==> src/rtl/pixel_stream_source.sv <==
// pixel_stream_source
//   Transmit end of the pixel-stream interface feeding the detection pipeline.
//   Generates FRAME_WIDTH x FRAME_HEIGHT raster timing with V and H blanking,
//   sourcing pixels either from an upstream valid/ready port or from a
//   built-in test pattern (colour bars, gray ramp, checkerboard).
//
//   State table:
//     state  | meaning
//     IDLE   | no frame in progress; waits for run
//     VBLANK | frame blanking, V_BLANK*(FRAME_WIDTH+H_BLANK) cycles
//     HBLANK | line blanking, H_BLANK cycles before each active line
//     ACTIVE | emitting FRAME_WIDTH pixels (stalls on upstream gaps)
//
// Ports
//   clk        in   clock
//   reset_n    in   asynchronous active-low reset
//   run        in   level; frames repeat back to back while high
//   src_sel    in   0=upstream, 1=colour bars, 2=gray ramp, 3=checkerboard
//   s_data     in   upstream pixel (R=[7:0], G=[15:8], B=[23:16])
//   s_valid    in   upstream pixel valid
//   s_ready    out  upstream pixel accepted when s_valid && s_ready
//   en         out  pixel strobe
//   hsync      out  pulse on first cycle of each line's H blank
//   vsync      out  pulse on first cycle of frame V blank
//   data       out  pixel, zero when en is low
//   frame_done out  pulse with the en of the last pixel of a frame
module pixel_stream_source #(
  parameter int FRAME_WIDTH  = 640,
  parameter int FRAME_HEIGHT = 480,
  parameter int H_BLANK      = 16,
  parameter int V_BLANK      = 2,
  parameter int PIXEL_SIZE   = 24
) (
  input  logic                  clk,
  input  logic                  reset_n,
  input  logic                  run,
  input  logic [1:0]            src_sel,
  input  logic [PIXEL_SIZE-1:0] s_data,
  input  logic                  s_valid,
  output logic                  s_ready,
  output logic                  en,
  output logic                  hsync,
  output logic                  vsync,
  output logic [PIXEL_SIZE-1:0] data,
  output logic                  frame_done
);

  typedef enum logic [1:0] {
    IDLE   = 2'd0,
    VBLANK = 2'd1,
    HBLANK = 2'd2,
    ACTIVE = 2'd3
  } state_t;

  // Blank timers are down-counters loaded with (length-1); terminal count is 0.
  localparam logic [31:0] VB_LOAD = 32'(V_BLANK * (FRAME_WIDTH + H_BLANK) - 1);
  localparam logic [31:0] HB_LOAD = 32'(H_BLANK - 1);
  localparam logic [15:0] X_LAST  = 16'(FRAME_WIDTH - 1);
  localparam logic [15:0] Y_LAST  = 16'(FRAME_HEIGHT - 1);
  localparam logic [15:0] BAR_W   = 16'(FRAME_WIDTH / 8);

  state_t      state_q, state_d;
  logic [31:0] cnt_q, cnt_d;
  logic [15:0] x_q, x_d;
  logic [15:0] y_q, y_d;
  logic [1:0]  sel_q, sel_d;

  logic        pix_go;
  logic        line_end;
  logic        frame_end;
  logic        hs_first;
  logic        vs_first;
  logic [2:0]  bar;
  logic [23:0] pat;
  logic [PIXEL_SIZE-1:0] pix;

  // Pattern sources never stall; upstream advances only on a handshake.
  assign s_ready   = (state_q == ACTIVE) && (sel_q == 2'd0);
  assign pix_go    = (state_q == ACTIVE) && ((sel_q != 2'd0) || s_valid);
  assign line_end  = pix_go && (x_q == X_LAST);
  assign frame_end = line_end && (y_q == Y_LAST);

  // Timers start at their load value, so the load value marks the first cycle.
  assign hs_first  = (state_q == HBLANK) && (cnt_q == HB_LOAD);
  assign vs_first  = (state_q == VBLANK) && (cnt_q == VB_LOAD);

  always_comb begin
    state_d = state_q;
    cnt_d   = cnt_q;
    x_d     = x_q;
    y_d     = y_q;
    sel_d   = sel_q;
    case (state_q)
      IDLE: begin
        if (run) begin
          state_d = VBLANK;
          cnt_d   = VB_LOAD;
          sel_d   = src_sel;
        end
      end
      VBLANK: begin
        if (cnt_q == 32'd0) begin
          state_d = HBLANK;
          cnt_d   = HB_LOAD;
        end else begin
          cnt_d = cnt_q - 32'd1;
        end
      end
      HBLANK: begin
        if (cnt_q == 32'd0) begin
          state_d = ACTIVE;
        end else begin
          cnt_d = cnt_q - 32'd1;
        end
      end
      ACTIVE: begin
        if (pix_go) begin
          if (line_end) begin
            x_d = 16'd0;
            if (frame_end) begin
              y_d = 16'd0;
              if (run) begin
                state_d = VBLANK;
                cnt_d   = VB_LOAD;
                sel_d   = src_sel;
              end else begin
                state_d = IDLE;
              end
            end else begin
              y_d     = y_q + 16'd1;
              state_d = HBLANK;
              cnt_d   = HB_LOAD;
            end
          end else begin
            x_d = x_q + 16'd1;
          end
        end
      end
      default: state_d = IDLE;
    endcase
  end

  assign bar = 3'(x_q / BAR_W);

  always_comb begin
    pat = 24'h000000;
    case (sel_q)
      2'd1: begin
        case (bar)
          3'd0:    pat = 24'hFFFFFF;  // white
          3'd1:    pat = 24'h00FFFF;  // yellow
          3'd2:    pat = 24'hFFFF00;  // cyan
          3'd3:    pat = 24'h00FF00;  // green
          3'd4:    pat = 24'hFF00FF;  // magenta
          3'd5:    pat = 24'h0000FF;  // red
          3'd6:    pat = 24'hFF0000;  // blue
          default: pat = 24'h000000;  // black
        endcase
      end
      2'd2:    pat = {3{x_q[7:0]}};
      2'd3:    pat = (x_q[3] ^ y_q[3]) ? 24'hFFFFFF : 24'h000000;
      default: pat = 24'h000000;
    endcase
  end

  assign pix = (sel_q == 2'd0) ? s_data : PIXEL_SIZE'(pat);

  always_ff @(posedge clk or negedge reset_n) begin
    if (!reset_n) begin
      state_q    <= IDLE;
      cnt_q      <= '0;
      x_q        <= '0;
      y_q        <= '0;
      sel_q      <= '0;
      en         <= 1'b0;
      hsync      <= 1'b0;
      vsync      <= 1'b0;
      data       <= '0;
      frame_done <= 1'b0;
    end else begin
      state_q    <= state_d;
      cnt_q      <= cnt_d;
      x_q        <= x_d;
      y_q        <= y_d;
      sel_q      <= sel_d;
      en         <= pix_go;
      hsync      <= hs_first;
      vsync      <= vs_first;
      data       <= pix_go ? pix : '0;
      frame_done <= frame_end;
    end
  end

endmodule

==> config.mk <==
export PLATFORM = asap7
export DESIGN_NAME = pixel_stream_source
export DESIGN_NICKNAME = d
export VERILOG_FILES = /design/src/rtl/pixel_stream_source.sv
export SDC_FILE = /design/constraint.sdc
export NUM_CORES = 1
export LEC_CHECK = 0
export ABC_AREA = 0
export BUFFER_PORTS_ARGS = -buffer_cell BUFx2_ASAP7_75t_R
export CORE_MARGIN = 2
export CORE_UTILIZATION = 46
export CORNER = BC
export CTS_BUF_LIST = BUFx8_ASAP7_75t_R BUFx16f_ASAP7_75t_R
export DETAILED_ROUTE_END_ITERATION = 8
export PLACE_DENSITY_LB_ADDON = 0.1
export SYNTH_ARGS = -nofsm -noshare
export SYNTH_HDL_FRONTEND = slang
export SYNTH_SLANG_ARGS = --single-unit
==> constraint.sdc <==
# times in ps, capacitances in fF
create_clock -name clk -period 610 [get_ports clk]
set_input_delay 91.5 -clock clk [delete_from_list [all_inputs] [get_ports clk]]
set_output_delay 91.5 -clock clk [all_outputs]
set_load 0.5 [all_outputs]
==> reports/results.ini, run 1 <==
[status]
status=finished clean

[worst_hold_path]
worstHoldPathType=reg2reg

[timing]
fin_setup_tns_ps=0
setup_viol=0
tightest_slew_ps=160
slew_violations=0
post-route-period-util_pct=74.6
fmax_ghz=2.20
finalClockSkew_ps=3.60
min_period_ps=455
finalWorstSetupSlack_ps=155
rsz0062_at_grt=no
finalHoldViolCount=0
slew_headroom_pct=49.9

[global_route]
grt_remaining_overflow=0
grt_max_degree=53
grt_pass1_wl_um=2730
gr-usage-all-layers_pct=6.41
grt_pass1_vias=5381

[synth]
ys_async_sr_fraction_pct=100
synth_top_area_share_pct=41.9
synth.distinct_cells=54
syn-cell-area_um2=86.8
postSynthAreaPerCell_um2=0.141
netlist_instances=616
synth_top_area_cell=DFFASRHQNx1
synth_flop_cell=DFFASRHQNx1
synth.yosys.seq_area_share_pct=41.9
yosys-top-cells-area=DFFASRHQNx1 42%, AO21x1 8.4%, OA21x2 4.5%
yosysWarningCount=1
synth-seq-cells=96

[cells_and_area]
syn2layout_area_growth_pct=12.0
nNetsFinal=779
drive_gt1_share_pct=27.5
post-route-util_pct=52.7
stdcell_count=854
fillers=986
num_antenna_cells=0
ff_latch_area_um2=36.4
multiInputGateArea_um2=44.0
layout_common_cells=96 x DFFASRHQNx1, 96 x TIEHIx1, 83 x AO21x1

[setup_path]
cp_top_family=compound AO/OA/AOI/OAI gates
path_cells=NOR2x1 -> OA21x2 -> NAND3x1 -> OR4x1 -> OR2x2 -> OR3x1 -> NAND2x1 -> AO21x1 -> OA21x2 -> OA21x2 -> NOR2x1 -> AO21x1
cp_max_fo=29
reg2reg_slack_ps=155
slowest_stage=DFFASRHQNx1
endpoint_kind=flop
cp.buffers_inverters=0
crit_top_cell=OA21x2
cp_slowest_stage_delay_ps=72
cp-start-kind=flop
arrival_ps=492
worst_ep_required_time_ps=647
critPathKind=reg2reg

[detailed_routing]
viasPerCell=7.27
vias=6205
drcViolationCount=0
firstDrtPassIters=4
routed_wl_um=1700
drtIter0Drc=191
wl_per_cell_um=1.98
final_antenna_net_count=0

[power_and_ir_drop]
powerDensity_nw_per_um2=3600
power_frac_seq_pct=48.6
switchingPower_w=0.0000919
p_clk_share_pct=46.9
p_int_w=0.000258
leakagePower_nw=57.8
combPwrFrac_pct=4.4
power.total_w=0.000350
switching_share_pct=26.3
ir_drop_mv=1.34

[cts]
clockBufferDepth=2
cts_tree=done
insertion_delay_ps=43
numCtsBuffers=9
postCtsSetupBuffers=0
clock-sinks=96
cts_resized=0
clkTransAtPathRegs_ps=16
hold_buffers=0
h-tree-depth=3
ctsRootBufferMaster=BUFx8

[floorplan]
die_y_um=17.7
core_um2=184
die_x_um=17.7
ios=59
num_rows=50
start_util_pct=47.1
die_area_um2=315

[place]
pre_cts_ws_ps=169
dp_hpwl_um=1250
gp_congestion=0.589
dp_cells=838
port_buffers=58

[job]
maxCapViolCount=0

Yosys cell counts (2+ instances only):
cell type	instances
AND2x2	21
AND3x1	32
AND4x1	20
AND4x2	5
AND5x1	8
AO21x1	83
AO22x1	3
AO22x2	8
AO32x1	3
AOI211x1	2
AOI21x1	20
AOI22x1	2
BUFx2	17
BUFx3	4
BUFx4f	2
BUFx5	2
BUFx6f	6
DFFASRHQNx1	96
INVx1	64
INVx3	2
NAND2x1	13
NAND3x1	2
NOR2x1	27
NOR3x1	2
OA211x2	5
OA21x2	38
OAI21x1	19
OAI22x1	3
OR2x2	12
OR3x1	29
OR4x1	11
OR4x2	2
OR5x1	6
XNOR2x2	18
XOR2x2	10
worst paths after layout:
check                       endpoint  cells past startpoint  startpoint
max                        cnt_q[14]                     12  state_q[0]
min                         cnt_q[9]                      1    cnt_q[9]
max reg2reg                cnt_q[14]                     12  state_q[0]
min reg2reg                 cnt_q[9]                      1    cnt_q[9]
max in group asynchronous    y_q[10]                      2     reset_n
min in group asynchronous   cnt_q[5]                      1     reset_n
power groups by stage:
stage	sequential (W)	clock (W)	combinational [W]
global placement	0.000174	0	0.0000154
CTS	0.000170	0.000167	0.0000154
detailed placement	0.000174	0	0.0000153
global route	0.000170	0.000173	0.0000167
finish	0.000170	0.000164	0.0000155
floorplan	0.000174	0	0.00000569
per-layer routing:
layer	up-vias	track usage (%)	routed length (µm)
M3	381	11.3	757
M6	0	0	0
M7	-	0	0
M2	3465	17.2	751
M1	2334	-	-
M4	25	1.46	156
M5	0	1.45	28
worst reg2reg max path, stage delays in order, from the launching register on:
cell and delay (ps):
DFFASRHQNx1 72, NOR2x1 27, OA21x2 49, NAND3x1 27, OR4x1 37, OR2x2 26, OR3x1 38, NAND2x1 14
AO21x1 32, OA21x2 64, OA21x2 41, NOR2x1 7, AO21x1 17
flip-flops by register name, summed over array words and instances (netlist names):
name and cells:
cnt_q 32, data 24, x_q 16, y_q 16, sel_q 2, state_q 2, en 1, frame_done 1
hsync 1, vsync 1
area by class of cell:
type,count,area share (%)
clock buffers,11,1.98
clock inverters,5,0.300
inverters,67,3.12
multi-input cells,419,45.3
flip-flops and latches,96,37.4
well taps,100,3.00
tie cells,96,4.32
repair buffers,60,4.53
cell families after synthesis:
logic type | share of synthesized area [%]
other cells | 0.0504
flops | 41.9
fa+ha+maj | 0.151
compound gates | 23.3
xor+xnor | 5.58
buf+inv | 7.29
simple gates | 21.7
through the flow:
stage | instance area (µm²) | hold slack, ps
after floorplan | 91.0 | 41.1
after global placement | 95.0 | 42.9
after detailed placement | 95.0 | 43.9
after CTS | 97.2 | 44.2
after global routing | 97.2 | 45.9
final | 97.2 | 44.4
(Power assumes the default switching activity.)
==> inputs of run 2 (changes only) <==
Clock period 610 ps to 473 ps, I/O delays scaled along.
==> reports/results.ini, run 2 (synthesis gave the netlist of run 1 again) <==
[cts]
clkTransAtPathRegs_ps=15  ; about the same
insertion_delay_ps=43  ; about the same
ctsRootBufferMaster=BUFx8
numCtsBuffers=9  ; unchanged
clock-sinks=96  ; unchanged
clockBufferDepth=2  ; unchanged
cts_tree=done
hold_buffers=0  ; unchanged
postCtsSetupBuffers=0  ; unchanged
cts_resized=0  ; unchanged
h-tree-depth=3  ; unchanged

[power_and_ir_drop]
ir_drop_mv=1.70  ; +27%
leakagePower_nw=58.2  ; +0.64%
powerDensity_nw_per_um2=4600  ; +28%

[cells_and_area]
syn2layout_area_growth_pct=12.3
largest_register=cnt_q
fillers=957  ; -2.9%
nNetsFinal=782  ; +0.39%
layout_common_cells=96 x DFFASRHQNx1, 96 x TIEHIx1, 83 x AO21x1
drive_gt1_share_pct=28.0  ; +0.55 points
num_antenna_cells=0  ; unchanged
top_regs=cnt_q x32, data x24
largest_reg_flops=32  ; unchanged

[place]
gp_congestion=0.580  ; -1.7%
port_buffers=58  ; unchanged
dp_hpwl_um=1260  ; +0.48%

[timing]
slew_headroom_pct=32.2  ; -18 points
fmax_ghz=2.50  ; +14%
finalClockSkew_ps=3.20  ; -0.402 ps
fin_setup_tns_ps=0  ; unchanged
tightest_slew_ps=217  ; +56.7 ps
min_period_ps=399  ; -55.4 ps
slew_violations=0  ; unchanged
post-route-period-util_pct=84.5  ; +9.9 points
setup_viol=0  ; unchanged
whs_ps=43.4  ; -0.981 ps
rsz0062_at_grt=no
finalHoldViolCount=0  ; unchanged

[setup_path]
endpoint_kind=flop
cp_max_fo=13  ; -55%
reg2reg_slack_ps=74  ; -82 ps
critPathKind=reg2reg
arrival_ps=427  ; -65 ps
cp-start-kind=flop
worst_ep_required_time_ps=501  ; -146 ps

[detailed_routing]
wl_per_cell_um=1.98  ; -0.17%
drcViolationCount=0  ; unchanged
wl_m2_um=750  ; -0.13%
drtIter0Drc=162  ; -15%
final_antenna_net_count=0  ; unchanged
vias=6205  ; unchanged
firstDrtPassIters=4  ; unchanged
viasPerCell=7.24  ; -0.35%
route.m4.wl_um=163  ; +4.5%
wl_m3_um=754  ; -0.40%
routed_wl_um=1700  ; +0.18%

[job]
maxCapViolCount=0  ; unchanged

[floorplan]
die_y_um=17.7  ; unchanged
num_rows=50  ; unchanged
start_util_pct=47.1  ; unchanged
ios=59  ; unchanged
core_um2=184  ; unchanged
die_x_um=17.7  ; unchanged
die_area_um2=315  ; unchanged

[status]
status=finished clean

[global_route]
grt_pass1_wl_um=2760  ; +0.95%
grt_pass1_vias=5473  ; +1.7%
grt_remaining_overflow=0  ; unchanged
grt_max_degree=64  ; +21%
gr-usage-all-layers_pct=6.44  ; +0.032 points

[worst_hold_path]
worstHoldPathType=in2reg

-- run 2: changes by cell type in the layout (fill, tap and decap cells not counted), sizes merged --
| cell | previous run | this run |
|---|---|---|
| INV | 72 | 74 |
| BUF | 71 | 72 |
-- run 2: area by class of cell --
class | count | area (µm²) | area share [%]
clock buffers | 9 | 1.57 | 1.62
clock inverters | 7 | 0.569 | 0.584
inverters | 67 | 3.03 | 3.11
multi-input cells | 419 | 44.0 | 45.2
flip-flops and latches | 96 | 36.4 | 37.3
well taps | 100 | 2.92 | 2.99
tie cells | 96 | 4.20 | 4.31
repair buffers | 63 | 4.72 | 4.85
-- run 2: through the flow --
stage	instances	total power, W	area, µm²	setup slack [ps]	util, %
global placement	841	0.000245	95.3	84.7	51.7
global route	857	0.000462	97.4	63.3	52.8
detailed placement	841	0.000245	95.3	81.4	51.7
CTS	857	0.000452	97.4	78.0	52.8
finish	857	0.000448	97.4	73.5	52.8
floorplan	711	0.000232	91.0	121	-
-- run 2: final timing paths --
| kind | from | end | cells after the start |
|---|---|---|---|
| setup / recovery | x_q[10] | data[7] | 12 |
| min in group asynchronous | reset_n | cnt_q[9] | 1 |
| hold / removal | src_sel[1] | sel_q[1] | 2 |
| max in group asynchronous | reset_n | y_q[5] | 2 |
| setup reg to reg | x_q[10] | data[7] | 12 |
| hold reg to reg | cnt_q[9] | cnt_q[9] | 1 |
-- run 2: worst max-delay path, stage by stage, from the launching register on --
cell and delay, ps:
DFFASRHQNx1 76, INVx3 20, OR4x1 30, OR2x2 19
AO33x2 37, AO21x2 26, OA211x2 27, NOR2x2 9
AOI211x1 36, MAJx2 30, NAND2x1 7, AND4x1 39
OA21x2 23
-- run 2: metal layers --
| layer | vias to the layer above | track usage (%) |
|---|---|---|
| M1 | 2341 | - |
| M2 | 3458 | 17.0 |
| M3 | 376 | 11.5 |
| M4 | 28 | 1.53 |
| M5 | 2 | 1.54 |
| M6 | 0 | 0 |
| M7 | - | 0 |
-- run 2: power by group --
group | switching, W | internal (W) | total [W]
logic | 0.0000155 | 0.00000469 | 0.0000202
clock network | 0.000114 | 0.0000948 | 0.000209
registers | 0 | 0.000219 | 0.000219
==> inputs of run 3 (changes only) <==
Settings changed: ABC_AREA 0 to 1.
Clock period 473 ps to 335 ps, I/O delays scaled along.
==> reports/results.ini, run 3 <==
[status]
status=finished, violations left
violations=setup timing

[job]
maxCapViolCount=0  ; unchanged

[cts]
ctsRootBufferMaster=BUFx8
clock-sinks=96  ; unchanged
hold_buffers=0  ; unchanged
clockBufferDepth=2  ; unchanged
insertion_delay_ps=42  ; about the same
numCtsBuffers=9  ; unchanged
h-tree-depth=3  ; unchanged
clkTransAtPathRegs_ps=15  ; about the same
cts_tree=done

[detailed_routing]
wl_m3_um=951  ; +26%
route.m4.wl_um=120  ; -26%
viasPerCell=6.38  ; -12%
top_layer_used=M5
wl_m2_um=782  ; +4.3%
drtIter0Drc=118  ; -27%
final_antenna_net_count=0  ; unchanged
drcViolationCount=0  ; unchanged
routed_wl_um=1900  ; +12%
vias=6949  ; +12%
wl_per_cell_um=1.74  ; -12%
firstDrtPassIters=4  ; unchanged

[synth]
yosysMostFrequentCell=INVx1
ys_async_sr_fraction_pct=100  ; unchanged
synth.yosys.seq_area_share_pct=38.5  ; -3.5 points
synth-seq-cells=96  ; unchanged
yosys-top-cells-area=DFFASRHQNx1 38%, XOR2x2 7.6%, AOI21x1 7.2%
yosysWarningCount=1  ; unchanged
synth_top_area_cell=DFFASRHQNx1
synth.distinct_cells=43  ; -20%
synth_flop_cell=DFFASRHQNx1
netlist_instances=690  ; +12%
postSynthAreaPerCell_um2=0.137  ; -2.7%
synth_common_cells=113 x INVx1, 96 x DFFASRHQNx1, 58 x AOI21x1
syn-cell-area_um2=94.6  ; +9.0%
synth_top_area_share_pct=38.5  ; -3.5 points

[cells_and_area]
largest_reg_flops=32  ; unchanged
top_regs=cnt_q x32, data x24
final_common_cell=BUFx3
largest_register=cnt_q
fillers=1097  ; +15%
layout_common_cells=125 x BUFx3, 109 x INVx1, 96 x DFFASRHQNx1, 96 x TIEHIx1
nNetsFinal=1010  ; +29%
syn2layout_area_growth_pct=29.4
drive_gt1_share_pct=37.0  ; +8.9 points
num_antenna_cells=0  ; unchanged

[timing]
slew_violations=0  ; unchanged
finalHoldViolCount=0  ; unchanged
min_period_ps=495  ; +95.4 ps
finalClockSkew_ps=3.08  ; -0.118 ps
tightest_slew_ps=174  ; -42.5 ps
fin_setup_tns_ps=-3874  ; -3874 ps
rsz0062_at_grt=yes
setup_viol=52  ; +52
fmax_ghz=2.02  ; -19%
slew_headroom_pct=45.5  ; +13 points
finalWorstSetupSlack_ps=-160  ; -233 ps
post-route-period-util_pct=148  ; +63 points

[setup_path]
endpoint_kind=flop
cp_top_family=compound AO/OA/AOI/OAI gates
reg2reg_depth=29  ; +17
r2r-start=x_q[15]
cp_num_cells=29  ; +17
crit_path_start=x_q[15]
reg2reg_slack_ps=-160  ; -233 ps
cp_slowest_stage_delay_ps=42  ; -34 ps
critPathKind=reg2reg
cp_max_fo=5  ; -8
reg2reg_to=data[17]
cp.buffers_inverters=5  ; +4
worst_ep_required_time_ps=364  ; -137 ps
slowest_stage=DFFASRHQNx1
arrival_ps=523  ; +96 ps
cp-start-kind=flop
cp-endpoint=data[17]

[place]
gp_congestion=0.561  ; -3.1%
pre_cts_ws_ps=-166  ; -247 ps
port_buffers=58  ; unchanged
dp_hpwl_um=1500  ; +19%

[power_and_ir_drop]
power.total_w=0.000598  ; +33%
ir_drop_mv=2.17  ; +28%
powerDensity_nw_per_um2=4890  ; +6.2%
leakagePower_nw=82.7  ; +42%

[floorplan]
die_x_um=18.3  ; +3.4%
num_rows=52  ; +4.0%
start_util_pct=47.3  ; +0.19 points
die_y_um=18.3  ; +3.4%
die_area_um2=336  ; +6.9%
core_um2=200  ; +8.5%
ios=59  ; unchanged

[global_route]
grt_pass1_vias=6509  ; +19%
grt_remaining_overflow=0  ; unchanged
grt_pass1_wl_um=3120  ; +13%
gr-usage-all-layers_pct=6.88  ; +0.43 points
grt_max_degree=44  ; -31%

[worst_hold_path]
worstHoldPathType=in2reg

## run 3: worst min-delay path by stage
stage,from,to,cells after the start
2_1_floorplan,reset_n,cnt_q[0],0
3_3_place_gp,cnt_q[31],cnt_q[31],1
3_5_place_dp,cnt_q[31],cnt_q[31],1
4_1_cts,s_data[16],data[16],3
5_1_grt,s_data[21],data[21],3
6_report,s_data[22],data[22],3
## run 3: worst reg2reg max path, delay by kind of cell (launching register included)
family,cells,stage delay (ps)
AOI/OAI and AO/OA,12,175
and+or+nand+nor,10,145
buffers and inverters,5,63
xor gates and xnor gates,2,57
DFF,1,42
## run 3: final cells by class
class | instances | area, µm² | share of cell area, %
clock buffers | 10 | 1.75 | 1.43
clock inverters | 6 | 0.437 | 0.357
inverters | 124 | 5.98 | 4.88
multi-input cells | 445 | 51.8 | 42.3
flip-flops and latches | 96 | 36.4 | 29.7
well taps | 104 | 3.03 | 2.48
tie cells | 96 | 4.20 | 3.43
repair buffers | 208 | 18.8 | 15.3
## run 3: kinds of logic (layout without fill, tap and decap cells)
kind of cell	count (synthesis)	count (layout)	synth area share, %
XOR/XNOR	49	49	8.36
AND/OR/NAND/NOR	211	211	22.4
flip-flops	96	96	38.5
buffers and inverters	148	348	8.65
AO/OA/AOI/OAI	185	185	22.0
other	1	96	0.0462
## run 3: what timing repair did
| item | in CTS | in global routing |
|---|---|---|
| gates cloned | 1 | 0 |
| gates resized for setup | 24 | 13 |
| pin swaps | 44 | 18 |
| setup buffers | 24 | 11 |
| setup endpoints to repair | 58 | 58 |
## run 3: per-stage QoR
| step | std cells | instance area (µm²) | hold WS, ps | util (%) |
|---|---|---|---|---|
| after floorplan | 785 | 100 | 33.3 | - |
| after global placement | 1038 | 115 | 36.2 | 57.7 |
| after detailed placement | 1038 | 115 | 36.4 | 57.7 |
| after CTS | 1079 | 121 | 18.4 | 60.4 |
| after global routing | 1089 | 122 | 17.6 | 61.2 |
| final | 1089 | 122 | 20.0 | 61.2 |
## run 3: power by group
part,total (W),internal (W),switching (W)
combinational,0.0000348,0.00000893,0.0000258
sequential,0.000265,0.000265,0
clock,0.000298,0.000144,0.000154
total,0.000598,0.000418,0.000180
## run 3: per-layer routing
metal,track usage [%],vias to the layer above
M1,-,2765
M2,16.3,3865
M3,14.0,279
M4,1.38,40
M5,1.75,0
M6,0,0
M7,0,-
